**src/rtl/branch_flush_ctrl_pkg.sv**
```systemverilog
`default_nettype none
// ============================================================================
//  Module   : branch_flush_ctrl_pkg
//  Brief    : Shared encodings and helpers for the branch flush controller.
//  Revision : 1.0 - initial release
// ============================================================================
package branch_flush_ctrl_pkg;

    localparam int c_state_w = 2;
    localparam int c_drain_w = 3;
    localparam int c_cnt_w   = 16;

    typedef logic [c_state_w-1:0] fsm_state_t;

    localparam fsm_state_t c_st_idle     = 2'd0;
    localparam fsm_state_t c_st_redirect = 2'd1;
    localparam fsm_state_t c_st_drain    = 2'd2;

    localparam logic c_sel_target   = 1'b0;
    localparam logic c_sel_fallthru = 1'b1;

    // Weakly not-taken
    localparam logic [1:0] c_bht_reset = 2'b01;

    function automatic logic [1:0] bht_next(input logic [1:0] ctr, input logic taken);
        if (taken) begin
            return (ctr == 2'b11) ? ctr : ctr + 2'b01;
        end
        return (ctr == 2'b00) ? ctr : ctr - 2'b01;
    endfunction

endpackage
`default_nettype wire

```
**src/rtl/branch_flush_ctrl_if.sv**
```systemverilog
`default_nettype none
// ============================================================================
//  Module   : branch_flush_ctrl_if
//  Brief    : Pipeline <-> branch flush controller signal bundle.
//  Revision : 1.0 - initial release
// ============================================================================
interface branch_flush_ctrl_if;
    import branch_flush_ctrl_pkg::*;

    logic               stall;
    logic               if_valid;
    logic [31:0]        if_pc;
    logic               predict_taken;
    logic               ex_branch;
    logic               ex_taken;
    logic               ex_pred_taken;
    logic [31:0]        ex_pc;
    logic               pc_redirect;
    logic               redirect_sel;
    logic               flush_if_id;
    logic               flush_id_ex;
    logic [c_cnt_w-1:0] mispredict_cnt;

    modport master (
        output stall, if_valid, if_pc, ex_branch, ex_taken, ex_pred_taken, ex_pc,
        input  predict_taken, pc_redirect, redirect_sel, flush_if_id, flush_id_ex,
               mispredict_cnt
    );

    modport slave (
        input  stall, if_valid, if_pc, ex_branch, ex_taken, ex_pred_taken, ex_pc,
        output predict_taken, pc_redirect, redirect_sel, flush_if_id, flush_id_ex,
               mispredict_cnt
    );

endinterface
`default_nettype wire

```
**src/rtl/branch_history_table.sv**
```systemverilog
`default_nettype none
// ============================================================================
//  Module   : branch_history_table
//  Brief    : Table of 2-bit saturating predictors, async read / sync update.
//  Revision : 1.0 - initial release
// ============================================================================
module branch_history_table
    import branch_flush_ctrl_pkg::*;
#(
    parameter int ENTRIES = 16
)
(
    input  wire logic        clk,
    input  wire logic        rst,
    input  wire logic [31:0] i_lookup_pc,
    output logic [1:0]       o_lookup_ctr,
    input  wire logic        i_upd_en,
    input  wire logic [31:0] i_upd_pc,
    input  wire logic        i_upd_taken
);

    localparam int c_idx_w = $clog2(ENTRIES);

    logic [1:0]         r_ctr [ENTRIES];
    logic [c_idx_w-1:0] w_rd_idx;
    logic [c_idx_w-1:0] w_wr_idx;
    logic               w_unused_pc;

    assign w_rd_idx = i_lookup_pc[c_idx_w+1:2];
    assign w_wr_idx = i_upd_pc[c_idx_w+1:2];
    assign w_unused_pc = &{1'b0, i_lookup_pc[31:c_idx_w+2], i_lookup_pc[1:0],
                           i_upd_pc[31:c_idx_w+2], i_upd_pc[1:0]};

    // Read comes straight from the array, so a same-index update is seen next cycle
    assign o_lookup_ctr = r_ctr[w_rd_idx];

    always_ff @(posedge clk) begin
        if (rst) begin
            for (int i = 0; i < ENTRIES; i++) begin
                r_ctr[i] <= c_bht_reset;
            end
        end else if (i_upd_en) begin
            r_ctr[w_wr_idx] <= bht_next(r_ctr[w_wr_idx], i_upd_taken);
        end
    end

endmodule
`default_nettype wire

```
**src/rtl/branch_flush_ctrl.sv**
```systemverilog
`default_nettype none
// ============================================================================
//  Module   : branch_flush_ctrl
//  Brief    : Mispredict detection, PC redirect and pipeline flush sequencing.
//             Define BRANCH_PRED_EN to add the BHT-based fetch predictor.
//  Revision : 1.0 - initial release
// ============================================================================
module branch_flush_ctrl
    import branch_flush_ctrl_pkg::*;
#(
    parameter int BHT_ENTRIES  = 16,
    parameter int DRAIN_CYCLES = 1
)
(
    input wire logic           clk,
    input wire logic           rst,
    branch_flush_ctrl_if.slave bus
);

    localparam logic [c_drain_w-1:0] c_drain_load = c_drain_w'(DRAIN_CYCLES);
    localparam logic [c_cnt_w-1:0]   c_cnt_max    = {c_cnt_w{1'b1}};

    fsm_state_t           r_state;
    fsm_state_t           w_state_nxt;
    logic [c_drain_w-1:0] r_drain_cnt;
    logic [c_drain_w-1:0] w_drain_cnt_nxt;
    logic                 r_pc_redirect;
    logic                 w_pc_redirect_nxt;
    logic                 r_redirect_sel;
    logic                 w_redirect_sel_nxt;
    logic                 r_flush_if_id;
    logic                 w_flush_if_id_nxt;
    logic                 r_flush_id_ex;
    logic                 w_flush_id_ex_nxt;
    logic [c_cnt_w-1:0]   r_mispredict_cnt;
    logic [c_cnt_w-1:0]   w_mispredict_cnt_nxt;
    logic                 w_sample;
    logic                 w_mispredict;

    // Branches seen outside IDLE are squashed bubbles and must not act
    assign w_sample = ~bus.stall & bus.ex_branch & (r_state == c_st_idle);

`ifdef BRANCH_PRED_EN
    logic [1:0] w_lookup_ctr;

    branch_history_table #(
        .ENTRIES (BHT_ENTRIES)
    ) u_bht (
        .clk          (clk),
        .rst          (rst),
        .i_lookup_pc  (bus.if_pc),
        .o_lookup_ctr (w_lookup_ctr),
        .i_upd_en     (w_sample),
        .i_upd_pc     (bus.ex_pc),
        .i_upd_taken  (bus.ex_taken)
    );

    assign bus.predict_taken = bus.if_valid & w_lookup_ctr[1];
    assign w_mispredict      = w_sample & (bus.ex_taken != bus.ex_pred_taken);
`else
    logic w_unused_nopred;

    assign w_unused_nopred   = &{1'b0, bus.if_valid, bus.if_pc, bus.ex_pred_taken, bus.ex_pc};
    // Static not-taken prediction: only taken branches can be wrong
    assign bus.predict_taken = 1'b0;
    assign w_mispredict      = w_sample & bus.ex_taken;
`endif

    always_comb begin
        w_state_nxt          = r_state;
        w_drain_cnt_nxt      = r_drain_cnt;
        w_redirect_sel_nxt   = r_redirect_sel;
        w_pc_redirect_nxt    = 1'b0;
        w_flush_if_id_nxt    = 1'b0;
        w_flush_id_ex_nxt    = 1'b0;
        w_mispredict_cnt_nxt = r_mispredict_cnt;

        case (r_state)
            c_st_idle: begin
                if (w_mispredict) begin
                    w_state_nxt        = c_st_redirect;
                    w_redirect_sel_nxt = bus.ex_taken ? c_sel_target : c_sel_fallthru;
                    w_pc_redirect_nxt  = 1'b1;
                    w_flush_if_id_nxt  = 1'b1;
                    w_flush_id_ex_nxt  = 1'b1;
                    if (r_mispredict_cnt != c_cnt_max) begin
                        w_mispredict_cnt_nxt = r_mispredict_cnt + 1'b1;
                    end
                end
            end
            c_st_redirect: begin
                if (c_drain_load != '0) begin
                    w_state_nxt       = c_st_drain;
                    w_drain_cnt_nxt   = c_drain_load;
                    w_flush_if_id_nxt = 1'b1;
                end else begin
                    w_state_nxt = c_st_idle;
                end
            end
            c_st_drain: begin
                // Counter holds the drain cycles left including the current one
                if (r_drain_cnt <= c_drain_w'(1)) begin
                    w_state_nxt     = c_st_idle;
                    w_drain_cnt_nxt = '0;
                end else begin
                    w_drain_cnt_nxt   = r_drain_cnt - 1'b1;
                    w_flush_if_id_nxt = 1'b1;
                end
            end
            default: begin
                w_state_nxt     = c_st_idle;
                w_drain_cnt_nxt = '0;
            end
        endcase
    end

    always_ff @(posedge clk) begin
        if (rst) begin
            r_state          <= c_st_idle;
            r_drain_cnt      <= '0;
            r_pc_redirect    <= 1'b0;
            r_redirect_sel   <= 1'b0;
            r_flush_if_id    <= 1'b0;
            r_flush_id_ex    <= 1'b0;
            r_mispredict_cnt <= '0;
        end else begin
            r_state          <= w_state_nxt;
            r_drain_cnt      <= w_drain_cnt_nxt;
            r_pc_redirect    <= w_pc_redirect_nxt;
            r_redirect_sel   <= w_redirect_sel_nxt;
            r_flush_if_id    <= w_flush_if_id_nxt;
            r_flush_id_ex    <= w_flush_id_ex_nxt;
            r_mispredict_cnt <= w_mispredict_cnt_nxt;
        end
    end

    assign bus.pc_redirect    = r_pc_redirect;
    assign bus.redirect_sel   = r_redirect_sel;
    assign bus.flush_if_id    = r_flush_if_id;
    assign bus.flush_id_ex    = r_flush_id_ex;
    assign bus.mispredict_cnt = r_mispredict_cnt;

endmodule
`default_nettype wire

```
**src/flat_wrapper.sv**
```systemverilog
// flat-port wrapper written by rule: the top's interface ports become plain ports
module branch_flush_ctrl_flat import branch_flush_ctrl_pkg::*;
#(
    parameter int BHT_ENTRIES  = 16,
    parameter int DRAIN_CYCLES = 1
)
  (clk, rst, bus_stall, bus_if_valid, bus_if_pc, bus_ex_branch, bus_ex_taken, bus_ex_pred_taken, bus_ex_pc, bus_predict_taken, bus_pc_redirect, bus_redirect_sel, bus_flush_if_id, bus_flush_id_ex, bus_mispredict_cnt);
  branch_flush_ctrl_if bus_i ();
  input wire logic clk;
  input wire logic rst;
  input wire logic [$bits(bus_i.stall)-1:0] bus_stall;
  input wire logic [$bits(bus_i.if_valid)-1:0] bus_if_valid;
  input wire logic [$bits(bus_i.if_pc)-1:0] bus_if_pc;
  input wire logic [$bits(bus_i.ex_branch)-1:0] bus_ex_branch;
  input wire logic [$bits(bus_i.ex_taken)-1:0] bus_ex_taken;
  input wire logic [$bits(bus_i.ex_pred_taken)-1:0] bus_ex_pred_taken;
  input wire logic [$bits(bus_i.ex_pc)-1:0] bus_ex_pc;
  output wire logic [$bits(bus_i.predict_taken)-1:0] bus_predict_taken;
  output wire logic [$bits(bus_i.pc_redirect)-1:0] bus_pc_redirect;
  output wire logic [$bits(bus_i.redirect_sel)-1:0] bus_redirect_sel;
  output wire logic [$bits(bus_i.flush_if_id)-1:0] bus_flush_if_id;
  output wire logic [$bits(bus_i.flush_id_ex)-1:0] bus_flush_id_ex;
  output wire logic [$bits(bus_i.mispredict_cnt)-1:0] bus_mispredict_cnt;
  assign bus_i.stall = bus_stall;
  assign bus_i.if_valid = bus_if_valid;
  assign bus_i.if_pc = bus_if_pc;
  assign bus_i.ex_branch = bus_ex_branch;
  assign bus_i.ex_taken = bus_ex_taken;
  assign bus_i.ex_pred_taken = bus_ex_pred_taken;
  assign bus_i.ex_pc = bus_ex_pc;
  assign bus_predict_taken = bus_i.predict_taken;
  assign bus_pc_redirect = bus_i.pc_redirect;
  assign bus_redirect_sel = bus_i.redirect_sel;
  assign bus_flush_if_id = bus_i.flush_if_id;
  assign bus_flush_id_ex = bus_i.flush_id_ex;
  assign bus_mispredict_cnt = bus_i.mispredict_cnt;
  branch_flush_ctrl #(.BHT_ENTRIES(BHT_ENTRIES), .DRAIN_CYCLES(DRAIN_CYCLES)) u_core (.clk(clk), .rst(rst), .bus(bus_i));
endmodule
```
**config.mk**
```make
export PLATFORM = asap7
export DESIGN_NAME = branch_flush_ctrl_flat
export DESIGN_NICKNAME = d
export VERILOG_FILES = /design/src/rtl/branch_flush_ctrl_pkg.sv /design/src/rtl/branch_flush_ctrl_if.sv /design/src/rtl/branch_history_table.sv /design/src/rtl/branch_flush_ctrl.sv /design/src/flat_wrapper.sv
export SDC_FILE = /design/constraint.sdc
export NUM_CORES = 1
export LEC_CHECK = 0
export ABC_CLOCK_PERIOD_IN_PS = 660
export BUFFER_PORTS_ARGS = -buffer_cell BUFx3_ASAP7_75t_R
export CELL_PAD_IN_SITES_DETAIL_PLACEMENT = 0
export CELL_PAD_IN_SITES_GLOBAL_PLACEMENT = 1
export CORE_MARGIN = 2.5
export CORE_UTILIZATION = 32
export CORNER = TC
export DETAILED_ROUTE_END_ITERATION = 8
export HOLD_SLACK_MARGIN = 12.0
export PLACE_DENSITY_LB_ADDON = 0.1
export SETUP_SLACK_MARGIN = 5.0
export SYNTH_ARGS = -nofsm -noshare
export SYNTH_HDL_FRONTEND = slang
export SYNTH_SLANG_ARGS = --single-unit
```
**constraint.sdc**
```tcl
# times in ps, capacitances in fF
create_clock -name clk -period 660 [get_ports clk]
set_clock_uncertainty 5 [all_clocks]
set_input_delay 132 -clock clk [delete_from_list [all_inputs] [get_ports clk]]
set_output_delay 132 -clock clk [all_outputs]
set_load 1 [all_outputs]
```
==> results of run 1 <==
-- cell families after synthesis --
logic type,count (synthesis)
and+or+nand+nor,53
other,1
DFF,24
xor gates and xnor gates,4
AOI/OAI and AO/OA,19
buffers and inverters,32
-- area by class of cell --
class	count	area (um^2)	share of cell area [%]
Tie cell	1	0.0437	0.217
Inverter	27	1.18	5.87
Sequential cell	24	7.00	34.8
Timing Repair Buffer	24	2.10	10.4
Clock buffer	4	0.335	1.67
Multi-Input combinational cell	76	8.00	39.8
Tap cell	50	1.46	7.25
-- synth_stat cells, drive strengths merged --
cell / number / area (um^2)
OR2: 6 / 0.554
NOR3: 2 / 0.321
XNOR2: 4 / 0.656
NOR2: 1 / 0.0875
NAND2: 6 / 0.525
DFFHQN: 24 / 7.00
AND4: 3 / 0.306
OR4: 5 / 0.525
OA211: 5 / 0.583
TIELO: 1 / 0.0437
OR3: 9 / 0.787
OA21: 1 / 0.102
AOI21: 4 / 0.467
AND2: 8 / 0.700
BUF: 5 / 0.437
AO21: 3 / 0.262
INV: 27 / 1.18
NAND3: 1 / 0.160
OAI21: 6 / 0.700
OR5: 5 / 0.642
AND3: 7 / 0.627
-- power groups by stage --
| stage | clock [W] | sequential (W) | combinational [W] |
|---|---|---|---|
| after detailed placement | 0 | 0.0000455 | 0.00000386 |
| after CTS | 0.0000212 | 0.0000435 | 0.00000386 |
| final | 0.0000206 | 0.0000435 | 0.00000380 |
| after global routing | 0.0000224 | 0.0000436 | 0.00000411 |
| after floorplan | 0 | 0.0000455 | 0.00000251 |
| after global placement | 0 | 0.0000455 | 0.00000385 |
-- worst paths after layout --
kind	from	to	depth (start not counted)
setup reg to reg	u_core.bus.mispredict_cnt[1]	u_core.bus.mispredict_cnt[10]	5
hold / removal	u_core.bus.mispredict_cnt[0]	u_core.bus.mispredict_cnt[0]	1
hold reg to reg	u_core.bus.mispredict_cnt[0]	u_core.bus.mispredict_cnt[0]	1
setup / recovery	u_core.bus.mispredict_cnt[1]	u_core.bus.mispredict_cnt[10]	5
-- layer usage --
metal | GRT usage, % | part of all wire (%)
M3 | 4.85 | 45
M6 | 0 | 0
M2 | 5.53 | 40
M7 | 0 | 0
M5 | 1.25 | 5.6
M4 | 1.46 | 9.3
-- state kept, by name, indices dropped and copies added, names as in the netlist --
| register | flops |
|---|---|
| u_core.bus.mispredict_cnt | 16 |
| u_core.r_drain_cnt | 3 |
| u_core.r_state | 2 |
| u_core.bus.flush_id_ex | 1 |
| u_core.bus.flush_if_id | 1 |
| u_core.bus.redirect_sel | 1 |
-- critical path, stage by stage, from the launching register on --
cell	delay (ps)
DFFHQNx1	71
OR4x1	49
OR3x1	54
OR5x1	71
OAI21x1	18
AND3x2	29
-- metrics by stage --
| stage | hold slack [ps] | worst slack [ps] | utilization [%] |
|---|---|---|---|
| after floorplan | 52.2 | 336 | - |
| after global placement | 54.3 | 309 | 41.1 |
| after detailed placement | 55.0 | 310 | 41.1 |
| after CTS | 53.1 | 347 | 41.8 |
| after global routing | 56.9 | 339 | 41.8 |
| final | 52.5 | 349 | 41.8 |
==> results.json, run 1 <==
{
  "run_status": "finished, final reports clean",
  "tightest_slew_ps": 127,
  "placed_cells": 202,
  "synthesis.area_um2": 16.7,
  "worstPathArrival_ps": 344,
  "fillers": 284,
  "die_x_um": 12.2,
  "fin_crit_ps": 311,
  "design.core.area_um2": 48.1,
  "rsz0062_at_grt": "false",
  "htree_levels": 1,
  "routabilityCongestion": 0.496,
  "final_cell_mix": "27 x INVx1, 24 x BUFx3, 24 x DFFHQNx1",
  "diodes": 0,
  "finalWirelength_um": 323,
  "pwr-share-comb_pct": 5.6,
  "viasPerCell": 5.68,
  "yosysSeqAreaShare_pct": 42.0,
  "slew_viol_final": 0,
  "clock_sinks": 24,
  "detail-route-antenna-nets": 0,
  "postCtsSetupRepairBufs": 0,
  "synth_cell_types": 27,
  "hold_class": "reg2reg",
  "p_sw_share_pct": 23.1,
  "path_clk_slew_ps": 41,
  "switchingPower_w": 0.0000157,
  "finalHoldViolCount": 0,
  "die-area_um2": 149,
  "cts_tree": "built",
  "layout_commonest_cell": "INVx1",
  "grt_pass1_wl_um": 522,
  "tns_ps": 0,
  "synth-xor-area-share_pct": 3.94,
  "wl_per_cell_um": 1.57,
  "design_area_um2": 20.1,
  "fp-row-count": 25,
  "synth_comb_area_leader": "simple AND/OR/NAND/NOR gates",
  "power_frac_clock_pct": 30.3,
  "slew_headroom_pct": 60.3,
  "m2Wirelength_um": 130,
  "synth_compound_area_share_pct": 12.7,
  "cp_max_fo": 10,
  "die_h_um": 12.2,
  "synthAdderAreaFrac_pct": 0,
  "yosys.area_share.simple_pct": 31.4,
  "rrSetupSlack_ps": 349,
  "drive_above_1_share_pct": 36.5,
  "root_buffer": "BUFx2",
  "grt_pass1_vias": 1084,
  "internal_power_w": 0.0000522,
  "powerDensity_mw_per_mm2": 3380,
  "grt_remaining_overflow": 0,
  "clock_latency_ps": 49,
  "cap_viol_max_count": 0,
  "hpwl_um": 263,
  "drt-pass1-iter-count": 2,
  "via_count": 1171,
  "io_buffers": 24,
  "p_leak_nw": 19.7,
  "layout-area-overhead-vs-synth_pct": 20.7,
  "pin_count": 92,
  "initial_core_util_pct": 34.6,
  "ys_seq_elements": 24,
  "wl_m3_um": 144,
  "ctsResizeCount": 0,
  "fmax_mhz": 3220,
  "setup_viol": 0,
  "crit_type": "reg2reg",
  "drt_iter0_markers": 27,
  "yosysWarnings": 1,
  "cts_buffers": 3,
  "ir_worst_vdd_v": 0.000991,
  "critPathCaptureType": "flop",
  "placed_area_um2": 19.8,
  "final_nets": 228,
  "grt_max_degree": 19,
  "dr_wl_m4_um": 30,
  "fin_crit_sh_pct": 47.1,
  "final_cells": 206,
  "worstSetupStartpointType": "flop",
  "grtUsageTotal_pct": 2.67,
  "p_seq_share_pct": 64.1,
  "total_power_w": 0.0000680,
  "required_ps": 693,
  "syn_inst": 133,
  "cts_hold_buf": 0,
  "clk_path_buf_depth": 2,
  "avgSynthCellArea_um2": 0.125,
  "syn_nets": 204,
  "drc": 0
}
(Power assumes the default switching activity.)
==> run 2, diff against run 1 <==
ABC_CLOCK_PERIOD_IN_PS = 310   (was 660)
CORE_UTILIZATION = 30   (was 32)
clock period = 310 ps   (was 660 ps; I/O delays follow)
==> run 2 against run 1 <==
Sequential power increased by 110%. Die area up 3.9%. Via count shrank 3.4%. Count of clock-buffer cells in the layout decreased by 1. Global-route usage fell by 0.058 points. Total power grew 110%. Register-to-register slack got worse by 330 ps. Fmax rose by 6.3%. Clock power rose by 100%. Critical path type unchanged. Highest routed layer unchanged.
==> results.json, run 2 (synthesis gave the netlist of run 1 again) <==
{
  "die_h_um": 12.5,
  "die_x_um": 12.5,
  "io_buffers": 24,
  "crit_type": "reg2reg",
  "fin_crit_ps": 293,
  "finalHoldViolCount": 0,
  "clock_latency_ps": 51,
  "design.core.area_um2": 51.9,
  "initial_core_util_pct": 32.1,
  "grt_pass1_vias": 1116,
  "rsz0062_at_grt": "false",
  "finalWirelength_um": 329,
  "tns_ps": 0,
  "clock_sinks": 24,
  "pin_count": 92,
  "grt_max_degree": 19,
  "wl_per_cell_um": 1.54,
  "diodes": 0,
  "root_buffer": "BUFx2",
  "cts_buffers": 3,
  "setup_viol": 0,
  "cp_max_fo": 10,
  "drive_above_1_share_pct": 38.9,
  "drc": 0,
  "fin_crit_sh_pct": 94.4,
  "worstSetupStartpointType": "flop",
  "final_cell_mix": "29 x BUFx3, 27 x INVx1, 24 x DFFHQNx1",
  "routabilityCongestion": 0.521,
  "fp-row-count": 26,
  "grt_pass1_wl_um": 526,
  "slew_viol_final": 0,
  "fmax_mhz": 3420,
  "drt_iter0_markers": 8,
  "powerDensity_mw_per_mm2": 6900,
  "grt_remaining_overflow": 0,
  "grtUsageTotal_pct": 2.61,
  "final_nets": 234,
  "tightest_slew_ps": 121,
  "hold_class": "in2reg",
  "hpwl_um": 267,
  "ctsResizeCount": 0,
  "largest_reg_flops": 16,
  "cts_tree": "built",
  "via_count": 1131,
  "layout_commonest_cell": "BUFx3",
  "p_leak_nw": 20.7,
  "detail-route-antenna-nets": 0,
  "fillers": 260,
  "layout-area-overhead-vs-synth_pct": 23.9,
  "cap_viol_max_count": 0,
  "die-area_um2": 155,
  "run_status": "finished, final reports clean",
  "viasPerCell": 5.29,
  "path_clk_slew_ps": 46,
  "htree_levels": 1,
  "required_ps": 342,
  "critPathCaptureType": "flop",
  "worstPathArrival_ps": 325,
  "clk_path_buf_depth": 2,
  "ir_worst_vdd_v": 0.00177,
  "slew_headroom_pct": 62.0,
  "final_core_util_pct": 39.8,
  "drt-pass1-iter-count": 2
}
==> run 2: layout make-up <==
cell class / count / area (um^2) / share of cell area (%)
clock inverter: 1 / 0.0729 / 0.353
clock buffer: 3 / 0.219 / 1.06
tap: 52 / 1.52 / 7.34
tie: 1 / 0.0437 / 0.212
timing repair buffer: 30 / 2.61 / 12.6
multi-input combinational: 76 / 8.00 / 38.8
inverter: 27 / 1.18 / 5.72
sequential: 24 / 7.00 / 33.9
==> run 2: through the flow <==
stage               worst slack (ps)  instances  hold WS (ps)  area, um^2  power (W)
floorplan                       19.7        133          51.7        16.7   0.000102
global placement                24.3        209          56.0        20.3   0.000106
detailed placement              24.7        209          55.9        20.3   0.000105
CTS                             17.1        214          26.3        20.6   0.000144
global route                    9.11        214          25.5        20.6   0.000147
finish                          17.3        214          26.9        20.6   0.000142
==> run 2: where the power goes <==
group	total [W]	switching [W]	internal, W
logic	0.00000882	0.00000482	0.00000399
clock network	0.0000412	0.0000297	0.0000115
registers	0.0000925	0.000000696	0.0000918
total	0.000142	0.0000352	0.000107
==> run 2: per-layer routing <==
| metal | wire [um] | up-vias | global-route usage [%] |
|---|---|---|---|
| M1 | - | 495 | - |
| M2 | 142 | 587 | 5.57 |
| M3 | 136 | 38 | 4.72 |
| M4 | 38 | 11 | 1.75 |
| M5 | 12 | 0 | 0.749 |
| M6 | 0 | 0 | 0 |
| M7 | 0 | - | 0 |
==> run 2: path summary, 6_finish.rpt <==
| kind | start | end | cells after the start | slack (ps) |
|---|---|---|---|---|
| max | u_core.bus.mispredict_cnt[2] | u_core.bus.mispredict_cnt[10] | 5 | 17 |
| max reg2reg | u_core.bus.mispredict_cnt[2] | u_core.bus.mispredict_cnt[10] | 5 | 17 |
| min reg2reg | u_core.bus.redirect_sel | u_core.bus.redirect_sel | 2 | 54 |
| min | rst | u_core.r_drain_cnt[0] | 3 | 27 |
==> run 2: what timing repair did <==
item,CTS,global route
endpoints found under the hold margin,1,0
setup buffers,0,0
hold buffers,1,0
==> run 2: critical path, stage by stage (launching register included) <==
cell,delay [ps]
DFFHQNx1,66
OR4x1,45
OR3x1,54
OR5x1,63
OAI21x1,16
AND3x2,29
